This design was run with modified .lib files in place of the original ASAP7 PDK's. Gate delays, capacitances and power were changed (see the excerpt below), so these are not the results of the original ASAP7. The PDK's .lef, .gds and wire RC files are unchanged.

[src/rtl/branch_redirect_if.sv]
// Bundle between execute/fetch and the branch redirect unit.
// master = redirect unit side, slave = pipeline side that drives the inputs.
interface branch_redirect_if #(
  parameter int ADDR_W = 64,
  parameter int CNT_W  = 32
);
  logic              ex_done;
  logic              ex_jump;
  logic [ADDR_W-1:0] ex_target;
  logic [ADDR_W-1:0] ex_pc;
  logic              fetch_busy;
  logic              redirect_ready;
  logic              redirect_valid;
  logic [ADDR_W-1:0] redirect_pc;
  logic              flush_front;
  logic              hold_execute;
  logic              misalign_trap;
  logic [ADDR_W-1:0] trap_pc;
  logic [CNT_W-1:0]  redirect_count;

  modport master (
    input  ex_done, ex_jump, ex_target, ex_pc, fetch_busy, redirect_ready,
    output redirect_valid, redirect_pc, flush_front, hold_execute,
           misalign_trap, trap_pc, redirect_count
  );

  modport slave (
    output ex_done, ex_jump, ex_target, ex_pc, fetch_busy, redirect_ready,
    input  redirect_valid, redirect_pc, flush_front, hold_execute,
           misalign_trap, trap_pc, redirect_count
  );
endinterface

[src/rtl/branch_redirect_unit.sv]
// Turns a resolved jump from execute into a front-end flush plus a fetch redirect,
// or a misaligned-target trap. Every output is a register decoded from the next state.
module branch_redirect_unit #(
  parameter int ADDR_W     = 64,
  parameter int ALIGN_BITS = 2,
  parameter int CNT_W      = 32
) (
  input  logic               clk,
  input  logic               reset,
  branch_redirect_if.master  bus
);

  typedef enum logic [2:0] {
    IDLE,
    FLUSH,
    WAIT_FETCH,
    REDIRECT,
    TRAP
  } state_t;

  state_t            state, state_next;
  logic [ADDR_W-1:0] target_q, target_next;
  logic [ADDR_W-1:0] trap_pc_q, trap_pc_next;
  logic [CNT_W-1:0]  count_q, count_next;
  logic              valid_q, flush_q, hold_q, trap_q;
  logic [ADDR_W-1:0] redirect_pc_q;
  logic              misaligned;

  assign misaligned = (bus.ex_target[ALIGN_BITS-1:0] != '0);

  // Next-state logic; a new jump is only looked at while IDLE, so nothing queues.
  always_comb begin
    state_next   = state;
    target_next  = target_q;
    trap_pc_next = trap_pc_q;
    count_next   = count_q;
    case (state)
      IDLE: begin
        if (bus.ex_done && bus.ex_jump) begin
          target_next = bus.ex_target;
          if (misaligned) begin
            trap_pc_next = bus.ex_pc;
            state_next   = TRAP;
          end else begin
            state_next = FLUSH;
          end
        end
      end
      FLUSH:      state_next = bus.fetch_busy ? WAIT_FETCH : REDIRECT;
      WAIT_FETCH: if (!bus.fetch_busy) state_next = REDIRECT;
      REDIRECT: begin
        if (bus.redirect_ready) begin
          count_next = count_q + CNT_W'(1);
          state_next = IDLE;
        end
      end
      TRAP:       state_next = IDLE;
      default:    state_next = IDLE;
    endcase
  end

  // Outputs are registered from the next state so they line up with the state they describe.
  always_ff @(posedge clk) begin
    if (reset) begin
      state         <= IDLE;
      target_q      <= '0;
      trap_pc_q     <= '0;
      count_q       <= '0;
      valid_q       <= 1'b0;
      flush_q       <= 1'b0;
      hold_q        <= 1'b0;
      trap_q        <= 1'b0;
      redirect_pc_q <= '0;
    end else begin
      state         <= state_next;
      target_q      <= target_next;
      trap_pc_q     <= trap_pc_next;
      count_q       <= count_next;
      valid_q       <= (state_next == REDIRECT);
      flush_q       <= (state_next == FLUSH) || (state_next == TRAP);
      hold_q        <= (state_next != IDLE);
      trap_q        <= (state_next == TRAP);
      redirect_pc_q <= (state_next == REDIRECT) ? target_next : '0;
    end
  end

  assign bus.redirect_valid = valid_q;
  assign bus.redirect_pc    = redirect_pc_q;
  assign bus.flush_front    = flush_q;
  assign bus.hold_execute   = hold_q;
  assign bus.misalign_trap  = trap_q;
  assign bus.trap_pc        = trap_pc_q;
  assign bus.redirect_count = count_q;

endmodule
[src/flat_wrapper.sv]
// flat-port wrapper written by rule: the top's interface ports become plain ports
module branch_redirect_unit_flat 
#(
  parameter int ADDR_W     = 64,
  parameter int ALIGN_BITS = 2,
  parameter int CNT_W      = 32
)
  (clk, reset, bus_ex_done, bus_ex_jump, bus_ex_target, bus_ex_pc, bus_fetch_busy, bus_redirect_ready, bus_redirect_valid, bus_redirect_pc, bus_flush_front, bus_hold_execute, bus_misalign_trap, bus_trap_pc, bus_redirect_count);
  branch_redirect_if #(.ADDR_W(ADDR_W), .CNT_W(CNT_W)) bus_i ();
  input  logic clk;
  input  logic reset;
  input wire logic [$bits(bus_i.ex_done)-1:0] bus_ex_done;
  input wire logic [$bits(bus_i.ex_jump)-1:0] bus_ex_jump;
  input wire logic [$bits(bus_i.ex_target)-1:0] bus_ex_target;
  input wire logic [$bits(bus_i.ex_pc)-1:0] bus_ex_pc;
  input wire logic [$bits(bus_i.fetch_busy)-1:0] bus_fetch_busy;
  input wire logic [$bits(bus_i.redirect_ready)-1:0] bus_redirect_ready;
  output wire logic [$bits(bus_i.redirect_valid)-1:0] bus_redirect_valid;
  output wire logic [$bits(bus_i.redirect_pc)-1:0] bus_redirect_pc;
  output wire logic [$bits(bus_i.flush_front)-1:0] bus_flush_front;
  output wire logic [$bits(bus_i.hold_execute)-1:0] bus_hold_execute;
  output wire logic [$bits(bus_i.misalign_trap)-1:0] bus_misalign_trap;
  output wire logic [$bits(bus_i.trap_pc)-1:0] bus_trap_pc;
  output wire logic [$bits(bus_i.redirect_count)-1:0] bus_redirect_count;
  assign bus_i.ex_done = bus_ex_done;
  assign bus_i.ex_jump = bus_ex_jump;
  assign bus_i.ex_target = bus_ex_target;
  assign bus_i.ex_pc = bus_ex_pc;
  assign bus_i.fetch_busy = bus_fetch_busy;
  assign bus_i.redirect_ready = bus_redirect_ready;
  assign bus_redirect_valid = bus_i.redirect_valid;
  assign bus_redirect_pc = bus_i.redirect_pc;
  assign bus_flush_front = bus_i.flush_front;
  assign bus_hold_execute = bus_i.hold_execute;
  assign bus_misalign_trap = bus_i.misalign_trap;
  assign bus_trap_pc = bus_i.trap_pc;
  assign bus_redirect_count = bus_i.redirect_count;
  branch_redirect_unit #(.ADDR_W(ADDR_W), .ALIGN_BITS(ALIGN_BITS), .CNT_W(CNT_W)) u_core (.clk(clk), .reset(reset), .bus(bus_i));
endmodule
[config.mk]
export PLATFORM = asap7
export DESIGN_NAME = branch_redirect_unit_flat
export DESIGN_NICKNAME = d
export VERILOG_FILES = /design/src/rtl/branch_redirect_if.sv /design/src/rtl/branch_redirect_unit.sv /design/src/flat_wrapper.sv
export SDC_FILE = /design/constraint.sdc
export NUM_CORES = 1
export LEC_CHECK = 0
export BUFFER_PORTS_ARGS = -buffer_cell BUFx2_ASAP7_75t_R
export CAP_MARGIN = 20
export CORE_AREA = 1 1 16.6 16.8
export CORNER = TC
export CTS_BUF_LIST = BUFx8_ASAP7_75t_R
export DETAILED_ROUTE_END_ITERATION = 8
export DIE_AREA = 0 0 17.6 17.8
export PLACE_DENSITY = 0.91
export SYNTH_ARGS = -nofsm -noshare
export SYNTH_HDL_FRONTEND = slang
export SYNTH_SLANG_ARGS = --single-unit
export TC_NLDM_LIB_FILES = /design/modified/asap7sc7p5t_AO_RVT_TT_nldm_211120.lib /design/modified/asap7sc7p5t_INVBUF_RVT_TT_nldm_220122.lib /design/modified/asap7sc7p5t_OA_RVT_TT_nldm_211120.lib /design/modified/asap7sc7p5t_SIMPLE_RVT_TT_nldm_211120.lib /design/modified/asap7sc7p5t_SEQ_RVT_TT_nldm_220123.lib
[constraint.sdc]
# times in ps, capacitances in fF
create_clock -name clk -period 380 [get_ports clk]
set_clock_uncertainty 10 [all_clocks]
set_input_delay 19 -clock clk [delete_from_list [all_inputs] [get_ports clk]]
set_output_delay 19 -clock clk [all_outputs]
set_load 5 [all_outputs]
[asap7_excerpts/config.mk]
# From asap7/config.mk (excerpt)
# The design's config.mk overrides what is set with ?=.
export DONT_USE_CELLS          = *x1p*_ASAP7* *xp*_ASAP7*
export DONT_USE_CELLS          += SDF* ICG*
export PLACE_DENSITY ?= 0.60
export MIN_ROUTING_LAYER       ?= M2
export MIN_CLK_ROUTING_LAYER   ?= M4
export MAX_ROUTING_LAYER       ?= M7
[asap7_excerpts/tech.lef]
# From asap7/lef/asap7_tech_1x_201209.lef (excerpt)
LAYER M1
  TYPE ROUTING ;
  DIRECTION VERTICAL ;
  PITCH 0.036 ;
  WIDTH 0.018 ;
END M1
LAYER M2
  TYPE ROUTING ;
  DIRECTION HORIZONTAL ;
  WIDTH 0.018 ;
  PITCH 0.045 0.036 ;
END M2
LAYER M3
  TYPE ROUTING ;
  DIRECTION VERTICAL ;
  PITCH 0.036 ;
  WIDTH 0.018 ;
END M3
LAYER M4
  TYPE ROUTING ;
  DIRECTION HORIZONTAL ;
  PITCH 0.048 ;
  WIDTH 0.024 ;
END M4
LAYER M5
  TYPE ROUTING ;
  DIRECTION VERTICAL ;
  PITCH 0.048 ;
  WIDTH 0.024 ;
END M5
LAYER M6
  TYPE ROUTING ;
  DIRECTION HORIZONTAL ;
  PITCH 0.064 ;
  WIDTH 0.032 ;
END M6
LAYER M7
  TYPE ROUTING ;
  DIRECTION VERTICAL ;
  PITCH 0.064 ;
  WIDTH 0.032 ;
  TYPE ROUTING ;
  DIRECTION VERTICAL ;
END M7
# From asap7/lef/asap7sc7p5t_28_R_1x_220121a.lef (excerpt)
SITE asap7sc7p5t
  CLASS CORE ;
  SIZE 0.054 BY 0.270 ;
END asap7sc7p5t
[asap7_excerpts/setRC.tcl]
# From asap7/setRC.tcl (excerpt)
# kohm/um and fF/um, for estimates until the routed wires are extracted.
set_layer_rc -layer M2 -resistance 4.62311E-02 -capacitance 1.84542E-01
set_layer_rc -layer M3 -resistance 3.63251E-02 -capacitance 1.53955E-01
set_layer_rc -layer M4 -resistance 2.03083E-02 -capacitance 1.89434E-01
set_layer_rc -layer M5 -resistance 1.93005E-02 -capacitance 1.71593E-01
set_layer_rc -layer M6 -resistance 1.18619E-02 -capacitance 1.76146E-01
set_layer_rc -layer M7 -resistance 1.25311E-02 -capacitance 1.47030E-01
set_wire_rc -signal -resistance 3.23151E-02 -capacitance 1.73323E-01
set_wire_rc -clock -resistance 5.13971E-02 -capacitance 1.44549E-01
[asap7_excerpts/modified/cells.lib]
/* modified .lib (not the original values) */
/* An excerpt, not the whole library; the values are the modified ones that the flow read. Cells:
   for some kinds of gate, the type with the most total area after synthesis (run 1). It also covers
   part of the worst setup path after synthesis (run 1). Some of that path's arcs have their delay
   table, with only the index points near the path's slews and loads. Of an arc's conditions, only
   those that set its delay on the path are kept. Further tables are examples, with their first few
   index points only. All files have the units and conditions of the first. Other cells, attributes
   and tables are omitted. */
/* /design/modified/asap7sc7p5t_AO_RVT_TT_nldm_211120.lib (modified) */
library (asap7sc7p5t_AO_RVT_TT_nldm_211120) {
  delay_model : table_lookup;
  capacitive_load_unit (1,ff);
  leakage_power_unit : "1pW";
  time_unit : "1ps";
  voltage_unit : "1V";
  nom_voltage : 0.7;
  lu_table_template (delay_template_7x7_x1) {
    variable_1 : input_net_transition;
    variable_2 : total_output_net_capacitance;
  }
  cell (AO21x1_ASAP7_75t_R) {
    area : 0.08748;
    leakage_power () {
      value : 65.5198;
    }
    pin (Y) {
      direction : output;
      function : "(A1 * A2) + (B)";
    }
    pin (A1) {
      direction : input;
      capacitance : 0.650549;
      rise_capacitance : 0.650549;
      fall_capacitance : 0.64055;
    }
    pin (A2) {
      direction : input;
      capacitance : 0.666923;
      rise_capacitance : 0.666923;
      fall_capacitance : 0.666444;
    }
    pin (B) {
      direction : input;
      capacitance : 0.667762;
      rise_capacitance : 0.660477;
      fall_capacitance : 0.667762;
    }
  }
  cell (AO31x2_ASAP7_75t_R) {
    area : 0.23328;
    pin (Y) {
      direction : output;
      function : "(A1 * A2 * A3) + (B)";
      timing () {
        related_pin : "A3";
        timing_sense : positive_unate;
        timing_type : combinational;
        cell_rise (delay_template_7x7_x1) {
          index_1 ("20, 40, 80");
          index_2 ("1.44, 2.88, 5.76");
          values ( \
            "32.6536, 37.6297, 46.2945", \
            "36.5548, 41.6002, 50.3581", \
            "42.594, 47.7826, 56.6552" \
          );
        }
      }
    }
    pin (A1) {
      direction : input;
      capacitance : 1.29585;
      rise_capacitance : 1.28171;
      fall_capacitance : 1.29585;
    }
    pin (A2) {
      direction : input;
      capacitance : 1.2062;
      rise_capacitance : 1.2062;
      fall_capacitance : 1.20392;
    }
    pin (A3) {
      direction : input;
      capacitance : 1.19416;
      rise_capacitance : 1.19416;
      fall_capacitance : 1.19084;
    }
    pin (B) {
      direction : input;
      capacitance : 1.06678;
      rise_capacitance : 1.06678;
      fall_capacitance : 1.06534;
    }
  }
}
/* /design/modified/asap7sc7p5t_INVBUF_RVT_TT_nldm_220122.lib (modified) */
library (asap7sc7p5t_INVBUF_RVT_TT_nldm_211120) {
  lu_table_template (delay_template_7x7_x1) {
    variable_1 : input_net_transition;
    variable_2 : total_output_net_capacitance;
  }
  cell (BUFx2_ASAP7_75t_R) {
    area : 0.0729;
    leakage_power () {
      value : 125.512;
    }
    pin (Y) {
      direction : output;
      function : "A";
      timing () {
        related_pin : "A";
        timing_sense : positive_unate;
        timing_type : combinational;
        cell_rise (delay_template_7x7_x1) {
          index_1 ("5, 10, 20");
          index_2 ("1.44, 2.88");
          values ( \
            "16.7963, 20.0848", \
            "18.5594, 21.7788", \
            "21.7635, 25.0047" \
          );
        }
      }
    }
    pin (A) {
      direction : input;
      capacitance : 0.774705;
      rise_capacitance : 0.774705;
      fall_capacitance : 0.774633;
    }
  }
  cell (INVx1_ASAP7_75t_R) {
    area : 0.04374;
    leakage_power () {
      value : 23.0215;
    }
    pin (Y) {
      direction : output;
      function : "!A";
      timing () {
        related_pin : "A";
        timing_sense : negative_unate;
        timing_type : combinational;
        cell_rise (delay_template_7x7_x1) {
          index_1 ("20, 40, 80, 160");
          index_2 ("2.88, 5.76, 11.52");
          values ( \
            "23.916, 36.677, 62.1972", \
            "31.9068, 45.1569, 70.6397", \
            "43.777, 61.3811, 88.0871", \
            "59.9589, 84.491, 119.893" \
          );
        }
      }
    }
    pin (A) {
      direction : input;
      capacitance : 0.737714;
      rise_capacitance : 0.737714;
      fall_capacitance : 0.73738;
    }
  }
}
/* /design/modified/asap7sc7p5t_OA_RVT_TT_nldm_211120.lib (modified) */
library (asap7sc7p5t_OA_RVT_TT_nldm_211120) {
  lu_table_template (delay_template_7x7_x1) {
    variable_1 : input_net_transition;
    variable_2 : total_output_net_capacitance;
  }
  power_lut_template (power_template_7x7_x1) {
    variable_1 : input_transition_time;
    variable_2 : total_output_net_capacitance;
  }
  cell (OA211x2_ASAP7_75t_R) {
    area : 0.11664;
    leakage_power () {
      value : 71.3007;
    }
    pin (Y) {
      direction : output;
      function : "(A1 * B * C) + (A2 * B * C)";
      timing () {
        related_pin : "B";
        timing_sense : positive_unate;
        timing_type : combinational;
        when : "(A1 * !A2 * C)";
        cell_rise (delay_template_7x7_x1) {
          index_1 ("10, 20, 40");
          index_2 ("1.44, 2.88");
          values ( \
            "26.47, 30.3635", \
            "28.7183, 32.6099", \
            "33.1587, 36.9786" \
          );
        }
      }
      internal_power () {
        related_pin : "C";
        when : "(!A1 * A2 * B)";
        rise_power (power_template_7x7_x1) {
          index_1 ("5, 10");
          index_2 ("1.44, 2.88");
          values ( \
            "0.14961, 0.154524", \
            "0.148043, 0.153068" \
          );
        }
      }
    }
    pin (A1) {
      direction : input;
      capacitance : 0.673567;
      rise_capacitance : 0.66671;
      fall_capacitance : 0.673567;
    }
    pin (A2) {
      direction : input;
      capacitance : 0.713333;
      rise_capacitance : 0.712978;
      fall_capacitance : 0.713333;
    }
    pin (B) {
      direction : input;
      capacitance : 0.543461;
      rise_capacitance : 0.543461;
      fall_capacitance : 0.534818;
    }
    pin (C) {
      direction : input;
      capacitance : 0.558147;
      rise_capacitance : 0.558147;
      fall_capacitance : 0.546281;
    }
  }
}
/* /design/modified/asap7sc7p5t_SIMPLE_RVT_TT_nldm_211120.lib (modified) */
library (asap7sc7p5t_SIMPLE_RVT_TT_nldm_211120) {
  lu_table_template (delay_template_7x7_x1) {
    variable_1 : input_net_transition;
    variable_2 : total_output_net_capacitance;
  }
  power_lut_template (power_template_7x7_x1) {
    variable_1 : input_transition_time;
    variable_2 : total_output_net_capacitance;
  }
  cell (AND2x2_ASAP7_75t_R) {
    area : 0.08748;
    leakage_power () {
      value : 83.8802;
    }
    pin (Y) {
      direction : output;
      function : "(A * B)";
    }
    pin (A) {
      direction : input;
      capacitance : 0.65249;
      rise_capacitance : 0.65249;
      fall_capacitance : 0.634639;
    }
    pin (B) {
      direction : input;
      capacitance : 0.710535;
      rise_capacitance : 0.710134;
      fall_capacitance : 0.710535;
    }
  }
  cell (AND4x1_ASAP7_75t_R) {
    area : 0.10206;
    pin (Y) {
      direction : output;
      function : "(A * B * C * D)";
      timing () {
        related_pin : "A";
        timing_sense : positive_unate;
        timing_type : combinational;
        cell_rise (delay_template_7x7_x1) {
          index_1 ("40, 80, 160");
          index_2 ("1.44, 2.88, 5.76");
          values ( \
            "51.0085, 60.0169, 75.9072", \
            "60.3173, 69.528, 85.81", \
            "74.1852, 83.4364, 99.5427" \
          );
        }
      }
    }
    pin (A) {
      direction : input;
      capacitance : 0.802737;
      rise_capacitance : 0.801175;
      fall_capacitance : 0.802737;
    }
    pin (B) {
      direction : input;
      capacitance : 0.745903;
      rise_capacitance : 0.745903;
      fall_capacitance : 0.730578;
    }
    pin (C) {
      direction : input;
      capacitance : 0.74156;
      rise_capacitance : 0.74156;
      fall_capacitance : 0.723722;
    }
    pin (D) {
      direction : input;
      capacitance : 0.766502;
      rise_capacitance : 0.766502;
      fall_capacitance : 0.748983;
    }
  }
  cell (NAND2x1_ASAP7_75t_R) {
    area : 0.08748;
    leakage_power () {
      value : 74.8131;
    }
    pin (Y) {
      direction : output;
      function : "(!A) + (!B)";
      timing () {
        related_pin : "A";
        timing_sense : negative_unate;
        timing_type : combinational;
        cell_rise (delay_template_7x7_x1) {
          index_1 ("5, 10");
          index_2 ("0.72, 1.44");
          values ( \
            "10.6884, 13.7415", \
            "12.4553, 15.6086" \
          );
        }
      }
      internal_power () {
        related_pin : "B";
        rise_power (power_template_7x7_x1) {
          index_1 ("5, 10, 20");
          index_2 ("0.72, 1.44, 2.88");
          values ( \
            "0.135726, 0.141126, 0.145499", \
            "0.130387, 0.134617, 0.13951", \
            "0.125105, 0.128323, 0.133199" \
          );
        }
      }
    }
    pin (A) {
      direction : input;
      capacitance : 0.980281;
      rise_capacitance : 0.980281;
      fall_capacitance : 0.944431;
    }
    pin (B) {
      direction : input;
      capacitance : 0.980428;
      rise_capacitance : 0.978955;
      fall_capacitance : 0.980428;
    }
  }
  cell (NOR2x1_ASAP7_75t_R) {
    area : 0.08748;
    leakage_power () {
      value : 44.3139;
    }
    pin (Y) {
      direction : output;
      function : "(!A * !B)";
      timing () {
        related_pin : "A";
        timing_sense : negative_unate;
        timing_type : combinational;
        cell_rise (delay_template_7x7_x1) {
          index_1 ("5, 10, 20");
          index_2 ("0.72, 1.44, 2.88");
          values ( \
            "9.8759, 12.8614, 18.7428", \
            "11.4759, 14.4849, 20.3969", \
            "14.0162, 17.3645, 23.3082" \
          );
        }
      }
    }
    pin (A) {
      direction : input;
      capacitance : 1.24169;
      rise_capacitance : 1.19504;
      fall_capacitance : 1.24169;
    }
    pin (B) {
      direction : input;
      capacitance : 1.2613;
      rise_capacitance : 1.2613;
      fall_capacitance : 1.25824;
    }
  }
  cell (OR4x1_ASAP7_75t_R) {
    area : 0.10206;
    leakage_power () {
      value : 44.4134;
    }
    pin (Y) {
      direction : output;
      function : "(A) + (B) + (C) + (D)";
      timing () {
        related_pin : "A";
        timing_sense : positive_unate;
        timing_type : combinational;
        cell_rise (delay_template_7x7_x1) {
          index_1 ("5, 10");
          index_2 ("0.72, 1.44");
          values ( \
            "14.3063, 17.5559", \
            "16.1029, 19.3372" \
          );
        }
      }
    }
    pin (A) {
      direction : input;
      capacitance : 0.751181;
      rise_capacitance : 0.751181;
      fall_capacitance : 0.746547;
    }
    pin (B) {
      direction : input;
      capacitance : 0.695337;
      rise_capacitance : 0.681753;
      fall_capacitance : 0.695337;
    }
    pin (C) {
      direction : input;
      capacitance : 0.690199;
      rise_capacitance : 0.676657;
      fall_capacitance : 0.690199;
    }
    pin (D) {
      direction : input;
      capacitance : 0.714712;
      rise_capacitance : 0.699038;
      fall_capacitance : 0.714712;
    }
  }
  cell (XNOR2x2_ASAP7_75t_R) {
    area : 0.16038;
    leakage_power () {
      value : 108.807;
    }
    pin (Y) {
      direction : output;
      function : "(A * B) + (!A * !B)";
      timing () {
        related_pin : "A";
        timing_sense : positive_unate;
        timing_type : combinational;
        when : "B";
        cell_rise (delay_template_7x7_x1) {
          index_1 ("5, 10, 20");
          index_2 ("1.44, 2.88, 5.76");
          values ( \
            "23.0144, 26.8985, 33.5685", \
            "24.2279, 28.1114, 34.7828", \
            "26.5906, 30.4612, 37.1078" \
          );
        }
      }
    }
    pin (A) {
      direction : input;
      capacitance : 1.17691;
      rise_capacitance : 1.17176;
      fall_capacitance : 1.17691;
    }
    pin (B) {
      direction : input;
      capacitance : 1.13782;
      rise_capacitance : 1.13782;
      fall_capacitance : 1.01128;
    }
  }
}
/* /design/modified/asap7sc7p5t_SEQ_RVT_TT_nldm_220123.lib (modified) */
library (asap7sc7p5t_SEQ_RVT_TT_nldm_220123) {
  lu_table_template (delay_template_7x7) {
    variable_1 : input_net_transition;
    variable_2 : total_output_net_capacitance;
  }
  power_lut_template (passive_power_template_7x1) {
    variable_1 : input_transition_time;
  }
  cell (DFFHQNx1_ASAP7_75t_R) {
    area : 0.2916;
    leakage_power () {
      value : 151.626;
    }
    pin (QN) {
      direction : output;
      function : "IQN";
      timing () {
        related_pin : "CLK";
        timing_sense : non_unate;
        timing_type : rising_edge;
        cell_fall (delay_template_7x7) {
          index_1 ("5, 10, 20");
          index_2 ("2.88, 5.76");
          values ( \
            "57.1766, 69.2301", \
            "58.8626, 70.9165", \
            "62.0357, 74.0926" \
          );
        }
      }
    }
    pin (CLK) {
      direction : input;
      capacitance : 0.512715;
      rise_capacitance : 0.512424;
      fall_capacitance : 0.512715;
      internal_power () {
        when : "(!D * !QN)";
        fall_power (passive_power_template_7x1) {
          index_1 ("5, 10, 20");
          values ( \
            "0.418901, 0.416396, 0.412089" \
          );
        }
      }
    }
    pin (D) {
      direction : input;
      capacitance : 0.603528;
      rise_capacitance : 0.603528;
      fall_capacitance : 0.600162;
    }
    ff (IQN,IQNN) {
      clocked_on : "CLK";
      next_state : "!D";
    }
  }
}
Results with the modified .lib:
* Use of the excerpt's cells after synthesis (run 1) *
cells by type
  library cell      number  total area (um^2)
  DFFHQNx1          230     67.068
  OA211x2           193     22.512
  NAND2x1           133     11.635
  INVx1             164     7.173
  BUFx2             48      3.499
  XNOR2x2           20      3.208
  OR4x1             22      2.245
  AND2x2            19      1.662
  NOR2x1            9       0.787
  AO21x1            6       0.525
  AO31x2            1       0.233
  AND4x1            2       0.204
  other types (20)  79      8.034
  total             926     128.785

* Worst setup path after synthesis (run 1), arc by arc *
OpenSTA, ideal clock, no wires.

launch
  path type = reg2reg
  launch clock arrival = 0.0 ps

arc by arc
  library cell  timing arc  edge in and out  input transition (ps)  fanout  load capacitance (fF)  arc delay (ps)
  DFFHQNx1      CLK->QN     rise->fall       0.0                    4       3.95                   60.0
  INVx1         A->Y        fall->rise       40.5                   2       5.80                   45.5
  AND4x1        A->Y        rise->rise       64.0                   5       3.94                   71.7
  AND5x1        A->Y        rise->rise       55.2                   2       2.33                   68.2
  AO31x2        A3->Y       rise->rise       39.8                   1       0.54                   33.4
  OA211x2       B->Y        rise->rise       16.2                   1       0.60                   25.6

at the end point
  arrival time = 304.4 ps
  required time = 350.5 ps
  slack = 46.2 ps

Results with the modified .lib:
==> results of run 1 <==
==> path summary, 6_finish.rpt <==
kind                                endpoint  slack [ps]  cells after the start
setup / recovery         u_core.target_q[57]        -164                      6
hold / removal            u_core.target_q[0]           2                      4
setup reg to reg         u_core.target_q[57]        -164                      6
hold reg to reg   u_core.bus.redirect_pc[41]          64                      2
==> layout make-up <==
cell class | instances | share of cell area
Tap cell | 116 | 0.0180
Sequential cell | 230 | 0.357
Clock inverter | 14 | 0.00442
Timing Repair Buffer | 750 | 0.296
Inverter | 167 | 0.0394
Multi-Input combinational cell | 467 | 0.265
Clock buffer | 22 | 0.0205
==> critical path, cell delays in order, from the launching register on <==
cell and delay (ps):
DFFHQNx1 66, AND4x2 62, NAND2x1 26, BUFx24 41
NAND2x1 86, OA211x2 40, BUFx2 22
==> Yosys cell counts (all sizes together) <==
cell type,number
OA21,1
AOI21,2
AND3,12
OR2,5
NOR2,9
OR5,7
INV,167
AND4,2
OAI21,4
OAI22,1
AO21,6
OR3,18
OA211,193
NOR3,2
BUF,62
AND2,21
XNOR2,21
NAND2,133
AO31,1
NAND3,1
AOI22,1
OR4,25
DFFHQN,230
AND5,2
==> power by group <==
group	internal [mW]	total [mW]	leakage [nW]	switching, mW
sequential	0.556	0.578	33.7	0.0219
combinational	0.146	0.301	92.4	0.155
clock	0.226	0.496	5.17	0.271
total	0.927	1.38	131	0.448
==> routing by layer <==
metal	vias up	GRT usage
M7	-	0
M6	0	0
M5	0	0.0433
M4	234	0.0371
M3	927	0.273
M2	6139	0.240
M1	4500	-
==> registers in the layout (all words and copies together) (netlist names) <==
| register | flops |
|---|---|
| u_core.bus.flush_front | 1 |
| u_core.target_q | 64 |
| u_core.bus.redirect_count | 32 |
| u_core.bus.redirect_valid | 1 |
| u_core.state | 2 |
| u_core.bus.trap_pc | 64 |
| u_core.bus.hold_execute | 1 |
| u_core.bus.misalign_trap | 1 |
| u_core.bus.redirect_pc | 64 |
==> per-stage QoR <==
stage / hold slack [ps] / std cells / utilization
5_1_grt: 1.19 / 1766 / 0.771
3_3_place_gp: 43.3 / 1286 / 0.618
2_1_floorplan: 18.8 / 926 / -
6_report: 1.99 / 1766 / 0.771
4_1_cts: -44.2 / 1587 / 0.716
3_5_place_dp: 43.2 / 1286 / 0.618
==> what timing repair did <==
action | CTS | global route
endpoints found under the hold margin | 201 | 106
setup endpoints to repair | 0 | 130
gates resized for setup | 0 | 8
setup buffers | 0 | 5
hold buffers | 265 | 174
==> cells by family after synthesis <==
group,synth area share
compound gates,0.189
simple gates,0.170
flops,0.521
xor+xnor,0.0263
buf+inv,0.0942
==> results.sh, run 1 <==
export IMPL_status="finished, violations left"
export IMPL_violations="slew limit, setup timing"
export IMPL_cap_violations=0
export IMPL_synth_cell_types=32
export IMPL_tightest_slew_ps=564
export IMPL_routed_wl_um=3790
export IMPL_fp_dieW_um=17.6
export IMPL_drive_gt1_frac=0.630
export IMPL_core_region_area_sq_um=244
export IMPL_via_count=11800
export IMPL_period_share=1.43
export IMPL_post_place_ws_ps=30.1
export IMPL_grt_pass1_wl_um=5060
export IMPL_hp_class="input port to flip-flop"
export IMPL_placed_area_sq_um=150
export IMPL_vias_per_cell=6.68
export IMPL_synthesis_nets=1060
export IMPL_cp_data_required_time_ps=440
export IMPL_power_density_nw_per_um2=7320
export IMPL_wl_m3_um=2090
export IMPL_synth_seq_cells=230
export IMPL_grt_pass1_vias=10400
export IMPL_r2r_start="u_core.state[0]"
export IMPL_path_clk_slew_ps=20
export IMPL_max_freq_mhz=1840
export IMPL_power_total_mw=1.38
export IMPL_wl_per_cell_um=2.15
export IMPL_synth_top_cell_area_share=0.521
export IMPL_final_antenna_net_count=0
export IMPL_setup_slack_ps=-164
export IMPL_synth_area_leaders="DFFHQNx1 52%, OA211x2 17%, NAND2x1 9.0%"
export IMPL_fillers=859
export IMPL_dp_hpwl_um=1930
export IMPL_yosysWarnings=1
export IMPL_syn_area_per_cell_sq_um=0.139
export IMPL_wl_m2_um=1100
export IMPL_cts_tree="done"
export IMPL_finalSetupTns_ps=-12026
export IMPL_power_leakage_nw=131
export IMPL_cts_buffer_depth=3
export IMPL_start_util=0.529
export IMPL_topRoutingLayerUsed="M5"
export IMPL_cts_made_buffers=21
export IMPL_final_common_cell="BUFx2"
export IMPL_grt_max_degree=194
export IMPL_diodes=0
export IMPL_vdd_ir_drop_max_mv=4.16
export IMPL_final_setup_viol_count=133
export IMPL_start_kind="flip-flop"
export IMPL_relSlewSlack=-0.762
export IMPL_overflow=0
export IMPL_fin_crit_ps=544
export IMPL_report_final_slew_viol_count=147
export IMPL_die_y_um=17.8
export IMPL_die_area_sq_um=313
export IMPL_synth_largest_area_cell="DFFHQNx1"
export IMPL_gp_routability_congestion=0.567
export IMPL_cts_sinks=230
export IMPL_rows=58
export IMPL_layout_common_cells="736 x BUFx2, 229 x DFFHQNx1, 193 x OA211x2"
export IMPL_ctsRootBufferMaster="BUFx8"
export IMPL_portBuffers=297
export IMPL_ys_seq_area_frac=0.521
export IMPL_worstSkewPairLatency_ps=84
export IMPL_grt_util_all_layers=0.122
export IMPL_syn_area_sq_um=129
export IMPL_drtPass1Iterations=4
export IMPL_area_growth_pct=45.9
export IMPL_drt_initial_drc_count=317
export IMPL_hold_path_startpoint="bus_ex_target[0]"
export IMPL_criticalPathCategory="flip-flop to flip-flop"
export IMPL_crit_path_end_kind="flip-flop"
export IMPL_setup_worst_path_start="u_core.state[0]"
export IMPL_seq_area_sq_um=67.1
export IMPL_hold_viol_final=0
export IMPL_crit_path_max_fanout=193
export IMPL_arrival_ps=604
export IMPL_final_area_sq_um=188
export IMPL_drcViolationCount=0
export IMPL_ios=298
export IMPL_multi_input_area_sq_um=49.8
export IMPL_htreeDepth=1
export IMPL_syn_inst=926
export IMPL_wl_m4_um=388
export IMPL_nets=1771
Power figures use the tool's default switching activity.
==> run 2, diff against run 1 <==
Settings changed: CORE_AREA 1 1 16.6 16.8 to 1 1 19.1 19.3, DIE_AREA 0 0 17.6 17.8 to 0 0 20.1 20.3, PLACE_DENSITY 0.91 to 0.74.
Results with the modified .lib:
==> run 2 against run 1 <==
The flow finishes with violations (setup timing). Count of clock-buffer cells in the layout increased by 1. Global-route usage down 3.4 points. Fmax rose by 31%. First-iteration DRC count is 18% lower. Wire length fell by 9.5%. Critical endpoint is now u_core.bus.redirect_pc[49].
==> results.sh, run 2 (synthesis gave the netlist of run 1 again) <==
export IMPL_status="finished, violations left"
export IMPL_arrival_ps=482
export IMPL_grt_pass1_wl_um=4820
export IMPL_worst_path_stages=9
export IMPL_vdd_ir_drop_max_mv=2.47
export IMPL_fp_dieW_um=20.1
export IMPL_p_int_uw=940
export IMPL_gp_routability_congestion=0.567
export IMPL_diodes=0
export IMPL_dp_cells=1305
export IMPL_wl_m2_um=1150
export IMPL_cts_sinks=230
export IMPL_worst_path_buf_inv=4
export IMPL_grt_pass1_vias=10100
export IMPL_overflow=0
export IMPL_power_leakage_nw=136
export IMPL_nets=1793
export IMPL_report_final_slew_viol_count=0
export IMPL_worstSkewPairLatency_ps=84
export IMPL_critical_path_max_stage_delay_ps=80
export IMPL_path_clk_slew_ps=20
export IMPL_relSlewSlack=0.467
export IMPL_r2r_cells=9
export IMPL_hold_viol_final=0
export IMPL_crit_chain="BUFx6f, BUFx3, XNOR2x2, OAI22x1, AOI22x1, NOR3x1, BUFx8, OA211x2, BUFx2"
export IMPL_max_freq_mhz=2410
export IMPL_grt_max_degree=194
export IMPL_cp_data_required_time_ps=447
export IMPL_final_setup_viol_count=42
export IMPL_crit_path_max_fanout=65
export IMPL_finalSetupTns_ps=-652
export IMPL_hp_class="input port to flip-flop"
export IMPL_rows=67
export IMPL_dp_hpwl_um=1940
export IMPL_final_util=0.586
export IMPL_start_kind="flip-flop"
export IMPL_final_antenna_net_count=0
export IMPL_ctsRootBufferMaster="BUFx8"
export IMPL_layout_common_cells="752 x BUFx2, 228 x DFFHQNx1, 193 x OA211x2"
export IMPL_wl_per_cell_um=1.90
export IMPL_cp_slowest_cell="OA211x2"
export IMPL_p_sw_uw=436
export IMPL_die_y_um=20.3
export IMPL_rrSetupSlack_ps=-35
export IMPL_power_total_mw=1.38
export IMPL_final_common_cell="BUFx2"
export IMPL_netSwitchingFraction=0.317
export IMPL_crit_family="compound AO/OA/AOI/OAI gates"
export IMPL_power_density_nw_per_um2=7190
export IMPL_area_growth_pct=48.6
export IMPL_portBuffers=297
export IMPL_die_area_sq_um=408
export IMPL_cts_buffer_depth=3
export IMPL_cts_tree="done"
export IMPL_drive_gt1_frac=0.637
export IMPL_ios=298
export IMPL_period_share=1.09
export IMPL_cap_violations=0
export IMPL_grt_util_all_layers=0.0887
export IMPL_htreeDepth=1
export IMPL_tightest_slew_ps=171
export IMPL_clockPowerShare=0.358
export IMPL_vias_per_cell=6.38
export IMPL_hold_depth=5
export IMPL_via_count=11500
export IMPL_setup_slack_ps=-35.0
export IMPL_layout_cells_non_filler=1805
export IMPL_crit_path_end_kind="flip-flop"
export IMPL_start_util=0.395
export IMPL_routed_wl_um=3430
export IMPL_wl_m4_um=377
export IMPL_violations="setup timing"
export IMPL_drt_initial_drc_count=261
export IMPL_fin_crit_ps=415
export IMPL_criticalPathCategory="flip-flop to flip-flop"
export IMPL_drcViolationCount=0
export IMPL_wl_m3_um=1720
export IMPL_seq_power_share=0.420
export IMPL_comb_power_share=0.222
export IMPL_core_region_area_sq_um=326
export IMPL_drtPass1Iterations=4
export IMPL_cts_made_buffers=21
## run 2: changes by cell type in the layout (fill, tap and decap cells not counted), moves of 2 or more
cell,delta
BUFx2,+16
NAND2x1,-7
NAND2x2,+7
INVx1,+4
INVx3,-4
BUFx6f,+3
BUFx16f,+2
BUFx8,+2
## run 2: per-stage QoR
step / area [sq um] / hold WS (ps) / setup slack (ps)
floorplan: 129 / 18.8 / 46.2
global placement: 151 / 43.2 / 29.1
detailed placement: 151 / 42.6 / 21.3
CTS: 175 / -45.3 / 4.81
global route: 191 / 3.00 / -13.3
finish: 191 / 5.29 / -35.0
## run 2: layout make-up
type,instances,area [sq um]
Timing Repair Buffer,772,58.2
Multi-Input combinational cell,467,50.2
Inverter,167,7.39
Fill cell,1392,135
Sequential cell,230,67.1
Clock buffer,23,4.02
Tap cell,134,3.91
Clock inverter,12,0.569
## run 2: tightest hold or removal path, delay by kind of cell
family,cells,cell delay [ps]
compound gates,1,28
buf+inv,4,67
## run 2: worst paths after layout
path | from | end
setup / recovery | u_core.state[1] | u_core.bus.redirect_pc[49]
hold / removal | bus_ex_pc[55] | u_core.bus.trap_pc[55]
setup reg to reg | u_core.state[1] | u_core.bus.redirect_pc[49]
hold reg to reg | u_core.target_q[43] | u_core.bus.redirect_pc[43]
## run 2: routing by layer
layer	global-route usage	part of all wire
M2	0.184	0.34
M6	0	0
M7	0	0
M3	0.180	0.50
M5	0.0328	0.054
M4	0.0360	0.11
## run 2: power by group through the flow
stage | clock network (mW) | registers, mW | logic [mW]
CTS | 0.495 | 0.577 | 0.254
global placement | 0 | 0.595 | 0.194
floorplan | 0 | 0.593 | 0.140
detailed placement | 0 | 0.595 | 0.196
global route | 0.518 | 0.578 | 0.318
finish | 0.492 | 0.578 | 0.306
## run 2: what timing repair did
action | in CTS | in global routing
gates resized for setup | 0 | 14
setup endpoints to repair | 0 | 73
setup buffers | 0 | 7
hold buffers | 270 | 185
hold endpoints to repair | 199 | 100
==> run 3, diff against run 2 <==
Settings changed: CORE_AREA 1 1 19.1 19.3 to 1 1 21.9 22.1, CTS_CLUSTER_SIZE from default to 24, DIE_AREA 0 0 20.1 20.3 to 0 0 22.9 23.1, PLACE_DENSITY 0.74 to 0.61.
Results with the modified .lib:
==> run 3 against run 2 <==
The run now ends clean. Sequential power is essentially flat. Combinational power shrank 3%. Global-route usage shrank 1.7 points. Flip-flop and latch count is the same. Register-to-register slack gained 37 ps. Wire length shrank 0.93%. Via count shrank 2.6%. Non-clock buffer count grew 7. Hold slack lost 1.0 ps.
==> results.sh, run 3 (synthesis gave the netlist of run 1 again) <==
export IMPL_vdd_ir_drop_max_mv=3.18
export IMPL_power_density_nw_per_um2=7310
export IMPL_dp_hpwl_um=2100
export IMPL_drive_gt1_frac=0.633
export IMPL_overflow=0
export IMPL_grt_pass1_vias=9894
export IMPL_via_count=11200
export IMPL_vias_per_cell=6.13
export IMPL_final_setup_viol_count=0
export IMPL_max_freq_mhz=2640
export IMPL_seq_area_sq_um=67.1
export IMPL_die_area_sq_um=529
export IMPL_relSlewSlack=0.502
export IMPL_grt_max_degree=70
export IMPL_finalSetupTns_ps=0
export IMPL_wl_per_cell_um=1.86
export IMPL_ios=298
export IMPL_fin_crit_ps=378
export IMPL_crit_chain="AND4x2, NAND2x1, BUFx3, BUFx6f, NAND2x1, OA211x2, BUFx2"
export IMPL_cpMostUsedCell="NAND2x1"
export IMPL_cp_slowest_cell="DFFHQNx1"
export IMPL_period_share=0.995
export IMPL_core_region_area_sq_um=433
export IMPL_nets=1801
export IMPL_power_total_mw=1.40
export IMPL_cts_made_buffers=22
export IMPL_layout_cells_non_filler=1832
export IMPL_htreeDepth=1
export IMPL_cts_tree="done"
export IMPL_criticalPathCategory="flip-flop to flip-flop"
export IMPL_hp_class="input port to flip-flop"
export IMPL_routed_wl_um=3400
export IMPL_cp_data_required_time_ps=441
export IMPL_power_leakage_nw=132
export IMPL_crit_path_max_fanout=69
export IMPL_status="finished clean"
export IMPL_hold_viol_final=0
export IMPL_gp_routability_congestion=0.552
export IMPL_grt_pass1_wl_um=5000
export IMPL_arrival_ps=439
export IMPL_start_util=0.297
export IMPL_multi_input_area_sq_um=49.7
export IMPL_critical_path_max_stage_delay_ps=72
export IMPL_cap_violations=0
export IMPL_drcViolationCount=0
export IMPL_diodes=0
export IMPL_cts_sinks=230
export IMPL_worstSkewPairLatency_ps=86
export IMPL_rows=77
export IMPL_die_y_um=23.1
export IMPL_final_antenna_net_count=0
export IMPL_area_growth_pct=48.4
export IMPL_tightest_slew_ps=159
export IMPL_rsz0062_at_grt="true"
export IMPL_fp_dieW_um=22.9
export IMPL_layout_common_cells="764 x BUFx2, 229 x DFFHQNx1, 193 x OA211x2"
export IMPL_grt_util_all_layers=0.0713
export IMPL_drt_initial_drc_count=305
export IMPL_fillers=1904
export IMPL_cts_buffer_depth=3
export IMPL_portBuffers=297
export IMPL_path_clk_slew_ps=19
export IMPL_drtPass1Iterations=4
export IMPL_postCtsSetupRepairBufs=0
export IMPL_ctsRootBufferMaster="BUFx8"
export IMPL_crit_path_end_kind="flip-flop"
export IMPL_report_final_slew_viol_count=0
export IMPL_rrSetupSlack_ps=2
export IMPL_dp_cells=1330
export IMPL_final_common_cell="BUFx2"
export IMPL_start_kind="flip-flop"
## run 3: cell count changes in the layout (fill, tap and decap cells not counted), sizes merged
cell  previous run  this run
BUF            795       805
INV            179       176
## run 3: layout make-up
type / count / share of cell area
clock inverters: 9 / 0.00214
inverters: 167 / 0.0387
flip-flops and latches: 230 / 0.351
multi-input cells: 467 / 0.260
repair buffers: 779 / 0.301
well taps: 154 / 0.0235
clock buffers: 26 / 0.0238
## run 3: repair_timing
action,CTS,global route
gates resized for setup,0,4
hold buffers,274,193
endpoints found under the setup margin,0,7
endpoints found under the hold margin,199,127
## run 3: worst paths after layout
kind	start	end	cells past startpoint
min	bus_ex_pc[55]	u_core.bus.trap_pc[55]	5
min reg2reg	u_core.target_q[1]	u_core.bus.redirect_pc[1]	2
max reg2reg	u_core.state[1]	u_core.target_q[26]	7
max	u_core.state[1]	u_core.target_q[26]	7
## run 3: report_power, final
| group | leakage (nW) | total, mW | switching, mW | internal (mW) |
|---|---|---|---|---|
| logic | 92.9 | 0.297 | 0.150 | 0.147 |
| registers | 33.7 | 0.577 | 0.0196 | 0.557 |
| clock network | 5.83 | 0.523 | 0.265 | 0.257 |
| total | 132 | 1.40 | 0.435 | 0.961 |
## run 3: through the flow
| step | hold WS, ps | instance area (sq um) | util | setup slack [ps] |
|---|---|---|---|---|
| 2_1_floorplan | 18.8 | 129 | - | 46.2 |
| 3_3_place_gp | 43.2 | 152 | 0.351 | 35.8 |
| 3_5_place_dp | 43.4 | 152 | 0.351 | 31.8 |
| 4_1_cts | -49.4 | 177 | 0.408 | 18.7 |
| 5_1_grt | 0.119 | 191 | 0.441 | -2.02 |
| 6_report | 4.28 | 191 | 0.441 | 1.86 |
## run 3: per-layer routing
layer	share of wire	routed length [um]	track usage	vias to the layer above
M7	0	0	0	-
M6	0	0	0	0
M5	0.052	176	0.0272	0
M4	0.099	335	0.0287	186
M3	0.47	1600	0.137	705
M2	0.38	1290	0.157	5777
M1	-	-	-	4558
## run 3: worst max-delay path, delay by kind of cell, from the launching register on
kind            cells  cell delay, ps
simple gates        3             120
compound gates      1              32
flops               1              72
buf+inv             3              90
